### config.mk
export PLATFORM = asap7
export DESIGN_NAME = dpll_phase_filter
export DESIGN_NICKNAME = d
export VERILOG_FILES = /design/src/rtl/dpll_pkg.sv /design/src/rtl/dpll_phase_filter_edge_det.sv /design/src/rtl/dpll_phase_filter.sv
export SDC_FILE = /design/constraint.sdc
export NUM_CORES = 1
export LEC_CHECK = 0
export BUFFER_PORTS_ARGS = -buffer_cell BUFx2_ASAP7_75t_R
export CAP_MARGIN = 20
export CORE_MARGIN = 1.2
export CORE_UTILIZATION = 55
export CORNER = WC
export CTS_CLUSTER_SIZE = 28
export DETAILED_ROUTE_END_ITERATION = 7
export GPL_ROUTABILITY_DRIVEN = 0
export HOLD_SLACK_MARGIN = 12.0
export PLACE_DENSITY_LB_ADDON = 0.25
export SYNTH_ARGS = -nofsm -noshare
export SYNTH_HDL_FRONTEND = slang
export SYNTH_SLANG_ARGS = --single-unit
### constraint.sdc
# times in ps, capacitances in fF
create_clock -name clk -period 1755 [get_ports clk]
set_clock_uncertainty 5 [all_clocks]
set_input_delay 351 -clock clk [delete_from_list [all_inputs] [get_ports clk]]
set_output_delay 351 -clock clk [all_outputs]
set_load 0.5 [all_outputs]
### src/rtl/dpll_pkg.sv
// Shared types and constants for the DPLL control path and the NCO top.
package dpll_pkg;

    typedef enum logic [1:0] {
        IDLE      = 2'd0,
        REF_FIRST = 2'd1,
        NCO_FIRST = 2'd2
    } dpll_state_t;

    localparam int ERR_W_DEFAULT = 24;

    // Preset NCO increments at 12 MHz: ~1, 2, 4 and 8 Hz
    localparam int INC_1HZ = 358;
    localparam int INC_2HZ = 716;
    localparam int INC_4HZ = 1432;
    localparam int INC_8HZ = 2864;

endpackage

### src/rtl/dpll_phase_filter_edge_det.sv
// Rising-edge detector with an optional synchroniser chain in front.
module dpll_edge_det #(
    parameter int SYNC_STAGES = 2
) (
    input  logic clk,
    input  logic reset_n,
    input  logic d,
    output logic pulse
);

    logic level_s;
    logic prev_r;

    generate
        if (SYNC_STAGES > 0) begin : g_sync
            logic [SYNC_STAGES-1:0] sync_r;

            // Metastability chain for inputs from another clock domain
            always_ff @(posedge clk or negedge reset_n) begin
                if (!reset_n) begin
                    sync_r <= '0;
                end else begin
                    sync_r[0] <= d;
                    for (int i = 1; i < SYNC_STAGES; i++) begin
                        sync_r[i] <= sync_r[i-1];
                    end
                end
            end

            assign level_s = sync_r[SYNC_STAGES-1];
        end else begin : g_direct
            assign level_s = d;
        end
    endgenerate

    // Previous level for edge detection
    always_ff @(posedge clk or negedge reset_n) begin
        if (!reset_n) begin
            prev_r <= 1'b0;
        end else begin
            prev_r <= level_s;
        end
    end

    assign pulse = level_s & ~prev_r;

endmodule

### src/rtl/dpll_phase_filter.sv
// Phase detector and PI loop filter producing the NCO increment word.
module dpll_phase_filter
    import dpll_pkg::*;
#(
    parameter int CENTER_INC = INC_1HZ,
    parameter int INC_MIN    = 100,
    parameter int INC_MAX    = 4000,
    parameter int ERR_W      = ERR_W_DEFAULT,
    parameter int KP_SHIFT   = 12,
    parameter int KI_SHIFT   = 16,
    parameter int LOCK_TOL   = 64,
    parameter int LOCK_COUNT = 4
) (
    input  logic                    clk,
    input  logic                    reset_n,
    input  logic                    enable,
    input  logic                    ref_in,
    input  logic                    nco_msb,
    output logic [15:0]             phase_inc,
    output logic                    inc_valid,
    output logic                    locked,
    output logic signed [ERR_W-1:0] phase_err
);

    localparam int CW = ERR_W - 1;
    localparam int SW = ERR_W + 2;
    localparam int LW = $clog2(LOCK_COUNT + 1);

    localparam logic [CW-1:0]           CNT_MAX  = {CW{1'b1}};
    localparam logic [CW-1:0]           CNT_ONE  = {{(CW-1){1'b0}}, 1'b1};
    localparam logic signed [ERR_W-1:0] ERR_MAX  = {1'b0, CNT_MAX};
    localparam logic signed [ERR_W:0]   IMAX_W   = {2'b00, CNT_MAX};
    localparam logic signed [ERR_W:0]   IMIN_W   = -IMAX_W;
    localparam logic signed [SW-1:0]    CENTER_S = SW'(CENTER_INC);
    localparam logic signed [SW-1:0]    MIN_S    = SW'(INC_MIN);
    localparam logic signed [SW-1:0]    MAX_S    = SW'(INC_MAX);
    localparam logic signed [ERR_W-1:0] TOL_P    = ERR_W'(LOCK_TOL);
    localparam logic signed [ERR_W-1:0] TOL_N    = -TOL_P;
    localparam logic [LW-1:0]           LOCK_MAX = LW'(LOCK_COUNT);
    localparam logic [LW-1:0]           LOCK_ONE = LW'(1);
    localparam logic [15:0]             CENTER_W = 16'(CENTER_INC);
    localparam logic [15:0]             MIN_W    = 16'(INC_MIN);
    localparam logic [15:0]             MAX_W    = 16'(INC_MAX);

    logic                    ref_edge_s;
    logic                    nco_edge_s;
    dpll_state_t             state_r, state_s;
    logic [CW-1:0]           cnt_r, cnt_s;
    logic signed [ERR_W-1:0] cnt_err_s;
    logic                    upd_s;
    logic signed [ERR_W-1:0] err_s;
    logic                    upd_r;
    logic signed [ERR_W-1:0] integ_r;
    logic [LW-1:0]           lock_cnt_r;
    logic signed [ERR_W-1:0] prop_s, ki_s, integ_n_s;
    logic signed [ERR_W:0]   isum_s;
    logic signed [SW-1:0]    sum_s;
    logic [15:0]             inc_n_s;
    logic                    clamped_s;
    logic                    in_tol_s;
    logic [LW-1:0]           lock_n_s;

    dpll_edge_det #(.SYNC_STAGES(2)) u_ref_det (
        .clk     (clk),
        .reset_n (reset_n),
        .d       (ref_in),
        .pulse   (ref_edge_s)
    );

    dpll_edge_det #(.SYNC_STAGES(0)) u_nco_det (
        .clk     (clk),
        .reset_n (reset_n),
        .d       (nco_msb),
        .pulse   (nco_edge_s)
    );

    assign cnt_err_s = {1'b0, cnt_r};

    // Measurement FSM state register; enable low parks it in IDLE
    always_ff @(posedge clk or negedge reset_n) begin
        if (!reset_n) begin
            state_r <= IDLE;
            cnt_r   <= '0;
        end else if (!enable) begin
            state_r <= IDLE;
            cnt_r   <= '0;
        end else begin
            state_r <= state_s;
            cnt_r   <= cnt_s;
        end
    end

    // Next-state logic: the closing edge always wins over a repeated opener
    always_comb begin
        state_s = state_r;
        cnt_s   = cnt_r;
        case (state_r)
            IDLE: begin
                if (ref_edge_s && !nco_edge_s) begin
                    state_s = REF_FIRST;
                    cnt_s   = CNT_ONE;
                end else if (nco_edge_s && !ref_edge_s) begin
                    state_s = NCO_FIRST;
                    cnt_s   = CNT_ONE;
                end else begin
                    state_s = IDLE;
                end
            end
            REF_FIRST: begin
                if (nco_edge_s || (!ref_edge_s && cnt_r == CNT_MAX)) begin
                    state_s = IDLE;
                    cnt_s   = '0;
                end else if (ref_edge_s) begin
                    cnt_s = CNT_ONE;
                end else begin
                    cnt_s = cnt_r + CNT_ONE;
                end
            end
            NCO_FIRST: begin
                if (ref_edge_s || (!nco_edge_s && cnt_r == CNT_MAX)) begin
                    state_s = IDLE;
                    cnt_s   = '0;
                end else if (nco_edge_s) begin
                    cnt_s = CNT_ONE;
                end else begin
                    cnt_s = cnt_r + CNT_ONE;
                end
            end
            default: begin
                state_s = IDLE;
                cnt_s   = '0;
            end
        endcase
    end

    // Update events and the signed error they carry
    always_comb begin
        upd_s = 1'b0;
        err_s = '0;
        case (state_r)
            IDLE: begin
                if (ref_edge_s && nco_edge_s) begin
                    upd_s = 1'b1;
                end else begin
                    upd_s = 1'b0;
                end
            end
            REF_FIRST: begin
                if (nco_edge_s) begin
                    upd_s = 1'b1;
                    err_s = cnt_err_s;
                end else if (ref_edge_s || cnt_r == CNT_MAX) begin
                    upd_s = 1'b1;
                    err_s = ERR_MAX;
                end else begin
                    upd_s = 1'b0;
                end
            end
            NCO_FIRST: begin
                if (ref_edge_s) begin
                    upd_s = 1'b1;
                    err_s = -cnt_err_s;
                end else if (nco_edge_s || cnt_r == CNT_MAX) begin
                    upd_s = 1'b1;
                    err_s = -ERR_MAX;
                end else begin
                    upd_s = 1'b0;
                end
            end
            default: begin
                upd_s = 1'b0;
            end
        endcase
    end

    // Pipeline stage 1: capture the error of each update
    always_ff @(posedge clk or negedge reset_n) begin
        if (!reset_n) begin
            phase_err <= '0;
            upd_r     <= 1'b0;
        end else if (!enable) begin
            upd_r <= 1'b0;
        end else begin
            upd_r <= upd_s;
            if (upd_s) begin
                phase_err <= err_s;
            end
        end
    end

    assign prop_s = phase_err >>> KP_SHIFT;
    assign ki_s   = phase_err >>> KI_SHIFT;
    assign isum_s = {integ_r[ERR_W-1], integ_r} + {ki_s[ERR_W-1], ki_s};
    assign sum_s  = CENTER_S + {{2{prop_s[ERR_W-1]}}, prop_s}
                  + {{2{integ_n_s[ERR_W-1]}}, integ_n_s};

    // Integrator saturation and output clamp
    always_comb begin
        if (isum_s > IMAX_W) begin
            integ_n_s = ERR_MAX;
        end else if (isum_s < IMIN_W) begin
            integ_n_s = -ERR_MAX;
        end else begin
            integ_n_s = isum_s[ERR_W-1:0];
        end
        if (sum_s > MAX_S) begin
            inc_n_s   = MAX_W;
            clamped_s = 1'b1;
        end else if (sum_s < MIN_S) begin
            inc_n_s   = MIN_W;
            clamped_s = 1'b1;
        end else begin
            inc_n_s   = sum_s[15:0];
            clamped_s = 1'b0;
        end
    end

    // Lock counter next value, saturating at LOCK_COUNT
    always_comb begin
        in_tol_s = (phase_err <= TOL_P) && (phase_err >= TOL_N);
        if (!in_tol_s) begin
            lock_n_s = '0;
        end else if (lock_cnt_r == LOCK_MAX) begin
            lock_n_s = LOCK_MAX;
        end else begin
            lock_n_s = lock_cnt_r + LOCK_ONE;
        end
    end

    // Pipeline stage 2: filter state and outputs; integrator frozen while clamped
    always_ff @(posedge clk or negedge reset_n) begin
        if (!reset_n) begin
            phase_inc  <= CENTER_W;
            inc_valid  <= 1'b0;
            locked     <= 1'b0;
            integ_r    <= '0;
            lock_cnt_r <= '0;
        end else if (!enable) begin
            phase_inc  <= CENTER_W;
            inc_valid  <= 1'b0;
            locked     <= 1'b0;
            integ_r    <= '0;
            lock_cnt_r <= '0;
        end else begin
            inc_valid <= upd_r;
            if (upd_r) begin
                phase_inc  <= inc_n_s;
                lock_cnt_r <= lock_n_s;
                locked     <= (lock_n_s == LOCK_MAX);
                if (!clamped_s) begin
                    integ_r <= integ_n_s;
                end
            end
        end
    end

endmodule

# After elaboration in Yosys (flattened, before gate mapping)

Cells that the tools add are included.

Word-level logic and storage cells: 98
Input port bits: 5
Output and inout bits: 42
Register bits: 99

Bitwise operators: 4
Eq/ne operators: 10
Multiplexer cells: 44
Magnitude comparators: 6
Reductions and logical operators: 16
$add $sub $neg: 6

Operator list:

| operator                                                           | number |
|---|---|
| 2-to-1 mux 23 bit                                                  | 9 |
| 2-to-1 mux 24 bit                                                  | 7 |
| one-hot mux 23 bit (3 select lines)                                | 1 |
| 2-to-1 mux 16 bit                                                  | 4 |
| one-hot mux 24 bit (2 select lines)                                | 1 |
| adder 13 x 24 -> 25 bit                                            | 1 |
| adder 24 x 8 -> 25 bit                                             | 1 |
| > comparator 25 x 13 -> 1 bit, second input constant               | 1 |
| > comparator 25 x 24 -> 1 bit, second input constant               | 1 |
| less-than comparator 25 x 24 -> 1 bit, second input constant       | 1 |
| less-than comparator 25 x 8 -> 1 bit, second input constant        | 1 |
| greater-or-equal comparator 24 x 7 -> 1 bit, second input constant | 1 |
| <= comparator 24 x 8 -> 1 bit, second input constant               | 1 |
| negation 23 -> 24 bit                                              | 1 |
| adder 23 x 1 -> 23 bit, second input constant                      | 1 |
| == test 23 bit, second input constant                              | 1 |
| adder 10 x 12 -> 13 bit, first input constant                      | 1 |
| 2-to-1 mux 3 bit                                                   | 4 |
| 2-to-1 mux 1 bit                                                   | 11 |
| 2-to-1 mux 2 bit                                                   | 5 |
| == test 3 bit, second input constant                               | 2 |
| logical AND 1 bit                                                  | 6 |
| inequality test 3 bit, second input constant                       | 2 |
| one-hot mux 2 bit (3 select lines)                                 | 1 |
| 13 further kinds                                                   | 21 |

# Longest topological paths before layout

Word-level depth: 11
Mapped depth: 30
Gate-level depth less buffers: 25

# Modules after synthesis

From an unflattened synthesis, not the netlist that was laid out.

Cell total of the unflattened synthesis: 1279
Area total of the unflattened synthesis: 159.476 um^2

By module, submodules not included:

| module                    | instances | cells an instance | sequential area each (um^2) | area an instance (um^2) |
|---|---|---|---|---|
| dpll_phase_filter         | 1         | 1269              | 34.496                      | 157.449 |
| dpll_edge_det (u_ref_det) | 1         | 7                 | 1.137                       | 1.458 |
| dpll_edge_det (u_nco_det) | 1         | 3                 | 0.379                       | 0.569 |

# Worst setup path before layout

Ideal clock, no wire load.

Path kind: reg-to-reg
From: reg phase_err[23]
To: reg integ_r[0]
Arrival: 1635.0 ps
Required time: 1717.0 ps
Setup time: 33.0 ps
Setup slack: 82.1 ps
Buffers on the path: 11
Period minus slack after synthesis: 1672.9 ps
Cell stages (with the launch flop): 31
Cell sequence: DFFASRHQNx1 BUFx2 BUFx2 BUFx2 BUFx2 BUFx2 BUFx2 OA21x2 OA22x2 OAI21x1 FAx1 BUFx2 NAND2x1 BUFx2 OA21x2 BUFx2 FAx1 INVx1 NAND2x1 AO211x2 OA21x2 OR4x1 AO21x1 OA211x2 XOR2x2 AND5x1 AND5x1 BUFx6f AO21x1 OA211x2 BUFx3

Word-level cells in the longest chain between the ends: 10
Elaborated cells between the ends (all ways): 16
Those cells by class: 3 x add/sub; 4 x order compare; 1 x eq/ne; 7 x mux; 1 x reduce/logical

Ends and longest elaborated chain:

| element                               | RTL line                 | text |
|---|---|---|
| from (decl)                           | dpll_phase_filter.sv:22  | `output logic signed [ERR_W-1:0] phase_err` |
| from (signal assigned)                | dpll_phase_filter.sv:186 | `phase_err <= err_s;` |
| adder 24 x 8 -> 25 bit                | dpll_phase_filter.sv:193 | `assign isum_s = {integ_r[ERR_W-1], integ_r} + {ki_s[ERR_W-1], ki_s};` |
| less-than comparator 25 x 24 -> 1 bit | dpll_phase_filter.sv:201 | `end else if (isum_s < IMIN_W) begin` |
| 2-to-1 mux 24 bit                     | dpll_phase_filter.sv:201 |  |
| 2-to-1 mux 24 bit                     | dpll_phase_filter.sv:199 | `if (isum_s > IMAX_W) begin` |
| adder 13 x 24 -> 25 bit               | dpll_phase_filter.sv:195 | `+ {{2{integ_n_s[ERR_W-1]}}, integ_n_s};` |
| less-than comparator 25 x 8 -> 1 bit  | dpll_phase_filter.sv:209 | `end else if (sum_s < MIN_S) begin` |
| 2-to-1 mux 1 bit                      | dpll_phase_filter.sv:209 |  |
| 2-to-1 mux 1 bit                      | dpll_phase_filter.sv:206 | `if (sum_s > MAX_S) begin` |
| inequality test 2 bit (no line)       | --                       |  |
| AND reduction 2 bit (no line)         | --                       |  |
| to (signal assigned)                  | dpll_phase_filter.sv:251 | `integ_r <= integ_n_s;` |
| to (decl)                             | dpll_phase_filter.sv:53  | `logic signed [ERR_W-1:0] integ_r;` |

Parallel ways exist; a longest one is shown, timed or not. The select of a mux whose other input is x is not followed.
A chain may end at the register's enable or synchronous reset.

# Worst setup path after layout

From: reg integ_r[12]
To: reg integ_r[9]

Word-level cells in the longest chain between the ends: 10
Elaborated cells between the ends (all ways): 15
Those cells by class: 2 x add/sub; 4 x order compare; 1 x eq/ne; 7 x mux; 1 x reduce/logical

Ends and longest elaborated chain:

| element                               | RTL line |
|---|---|
| adder 24 x 8 -> 25 bit (*)            | dpll_phase_filter.sv:193 |
| less-than comparator 25 x 24 -> 1 bit | dpll_phase_filter.sv:201 |
| 2-to-1 mux 24 bit                     | dpll_phase_filter.sv:201 |
| 2-to-1 mux 24 bit (*)                 | dpll_phase_filter.sv:199 |
| adder 13 x 24 -> 25 bit               | dpll_phase_filter.sv:195 |
| less-than comparator 25 x 8 -> 1 bit  | dpll_phase_filter.sv:209 |
| 2-to-1 mux 1 bit                      | dpll_phase_filter.sv:209 |
| 2-to-1 mux 1 bit                      | dpll_phase_filter.sv:206 |
| inequality test 2 bit (no line)       | -- |
| AND reduction 2 bit (no line)         | -- |

Mark *: on every way between the ends. The rest lies on a longest branch, timed or not. The select of a mux whose other input is x is not followed.

==> qor.yml <==
run_status:
  status: "finished clean"
grt:
  grt_max_degree: 60
  grt_pass1_vias: 10906
  grt_usage: 0.115
  grt_pass1_wl_mm: 5.76
  grt.overflow.total: 0
routing:
  vias: 12917
  drc: 0
  ant_nets: 0
  drtPass1Iterations: 4
  viasPerCell: 8.48
  m2Wirelength_mm: 1.41
  wl_m4_um: 395
  wirelength_mm: 3.72
  wl_m3_mm: 1.83
  drt_iter0_drc: 348
  routedWlPerCell_um: 2.44
synth:
  synthFlopType: "DFFASRHQNx1"
  ys_warn_count: 1
  yosysUniqueCellTypes: 47
  async_reset_ff_frac: 1.00
  syn_inst: 1317
  syn_area_um2: 160
  yosys_register_bits: 95
  synth_area_per_cell_um2: 0.122
  ys_seq_area_frac: 0.225
die:
  die-height_um: 19.5
  pin_count: 47
  std_cell_rows: 62
  initial_utilization: 0.563
  core-area_um2: 285
  dieArea_um2: 379
  die_w_um: 19.5
setup_path:
  cp-start-kind: "flop"
  arrival_ps: 1756
  critPathKind: "flop to flop"
  crit_fanout: 21
  timing.reg2reg.setup_slack_ps: 67
  reg2reg_to: "integ_r[9]"
  cp-end-kind: "flop"
  reg2regPathDepth: 26
  r2r-start: "integ_r[12]"
  crit_required_ps: 1823
final_layout:
  antenna_cells: 0
  nets: 1403
  drive_above_1_share: 0.332
  final_util: 0.588
  syn2layout_area_growth_pct: 4.42
hold_path:
  hold_depth: 1
  hold_path.class: "flop to flop"
  min-delay-start: "u_ref_det.g_sync.sync_r[0]"
  hold_path_end: "u_ref_det.g_sync.sync_r[1]"
clock_network:
  clkSlewWorstSetupHoldPaths_ps: 53
  numCtsBuffers: 9
  cts_root_buf: "BUFx4"
  cts_tree: "built"
  clk_latency_ps: 105
  cts_buffer_depth: 2
  htree_levels: 3
  clkSinkCount: 95
  cts_resized: 0
timing:
  tns_ps: 0
  worst_pin_slew_ps: 267
  min_period_ps: 1688
  timing.max_slew.rel_slack: 0.166
  setup_slack_ps: 66.8
  finalCritPeriodShare: 0.962
  clock.fmax_ghz: 0.592
  hold_slack_ps: 61.9
  rsz0062_at_grt: "no"
  setup_viol: 0
  hold_viol_final: 0
  slew_viol_final: 0
placed_design:
  dp.final_hpwl_mm: 2.87
  io_buffers: 42
  pre_cts_ws_ps: 71.8
job:
  maxCapViolCount: 0
pwr:
  irDropWorstVdd_uv: 910
  p_leak_uw: 1.83
  finalPower_uw: 361
  power.density_nw_per_um2: 2160
==> layout by cell type (no fill, tap or decap), types with 23 or more instances in the layout <==
cell type,instances
TIEHIx1,95
AND3x1,81
INVx1,102
NAND2x1,77
AO21x1,123
XNOR2x2,54
OA21x2,72
NOR2x1,32
OA211x2,55
OAI21x1,28
XOR2x2,23
OR3x1,77
AND4x1,38
BUFx2,73
OR2x2,38
AND2x2,76
AOI21x1,43
DFFASRHQNx1,95
==> how the worst max path moves through the flow <==
stage          depth (start not counted)          to           from  slack, ps
6_report                              26  integ_r[9]    integ_r[12]         67
5_1_grt                               26  integ_r[9]    integ_r[12]         27
4_1_cts                               26  integ_r[9]    integ_r[12]         61
3_5_place_dp                          26  integ_r[9]  phase_err[18]         72
3_3_place_gp                          26  integ_r[9]  phase_err[18]        103
2_1_floorplan                         30  integ_r[0]  phase_err[23]         82
==> report_power, final <==
group / leakage (uW) / switching (uW) / internal, uW
sequential: 0.197 / 7.02 / 40.8
clock: 0.0316 / 20.2 / 11.0
combinational: 1.61 / 149 / 131
total: 1.83 / 176 / 183
==> synth_stat cells, drive strengths merged (23+ instances only) <==
master	n	share of area
AO21	124	0.068
BUF	109	0.054
INV	104	0.028
DFFASRHQN	95	0.22
AND3	81	0.044
OR3	78	0.043
NAND2	77	0.042
AND2	76	0.041
OA21	72	0.046
XNOR2	56	0.056
OA211	55	0.040
AOI21	43	0.031
AND4	38	0.024
OR2	38	0.021
NOR2	32	0.017
OAI21	28	0.020
XOR2	23	0.023
==> sequential cells by signal (all words and copies together), names as in the netlist <==
register and flops:
lock_cnt_r 3, inc_valid 1, phase_inc 12, locked 1, u_ref_det.prev_r 1, integ_r 24, cnt_r 23, u_nco_det.prev_r 1
state_r 2, upd_r 1, u_ref_det.g_sync.sync_r 2, phase_err 24
==> routing by layer <==
metal | GRT usage | part of all wire | vias up
M1 | - | - | 4791
M2 | 0.287 | 0.38 | 7136
M3 | 0.231 | 0.49 | 925
M4 | 0.0193 | 0.11 | 65
M5 | 0.0206 | 0.022 | 0
M6 | 0 | 0 | 0
M7 | 0 | 0 | -
==> worst max-delay path, cell delays in order, from the launching register on <==
cell,delay [ps]
DFFASRHQNx1,135
AND4x1,81
NAND2x1,33
AO222x2,76
OA211x2,56
AO21x1,44
OA21x2,41
OA22x2,44
OAI21x1,19
FAx1,122
BUFx2,71
NOR2x1,63
OA211x2,77
FAx1,109
INVx1,65
NAND2x1,26
AO211x2,36
OA21x2,36
OR4x1,58
AO21x1,33
OA211x2,57
XOR2x2,53
AND5x1,63
AND5x1,64
BUFx2,82
AND4x1,63
AO21x2,29
==> kinds of logic after synthesis <==
| kind of cell | Yosys count | synth area share |
|---|---|---|
| compound gates | 414 | 0.304 |
| xor+xnor | 79 | 0.0792 |
| fa+ha+maj | 14 | 0.0133 |
| buf+inv | 213 | 0.0822 |
| flops | 95 | 0.225 |
| other cells | 2 | 0.000546 |
| simple gates | 500 | 0.296 |
==> layout make-up <==
| class | count | area [um^2] |
|---|---|---|
| fillers | 1578 | 117 |
| multi-input cells | 1007 | 111 |
| flip-flops and latches | 95 | 36.0 |
| repair buffers | 78 | 5.83 |
| inverters | 104 | 4.58 |
| tie cells | 99 | 4.33 |
| well taps | 124 | 3.62 |
| clock buffers | 10 | 1.09 |
| clock inverters | 6 | 0.904 |
==> timing repair <==
| item | 4_1_cts | 5_1_grt |
|---|---|---|
| setup buffers | 0 | 3 |
| endpoints found under the setup margin | 0 | 2 |
| hold buffers | 0 | 0 |
==> stage by stage <==
stage	area, um^2	cells
after floorplan	165	1414
after global placement	165	1504
after detailed placement	165	1504
after CTS	167	1520
after global routing	167	1523
final	167	1523
(Power assumes the default switching activity.)
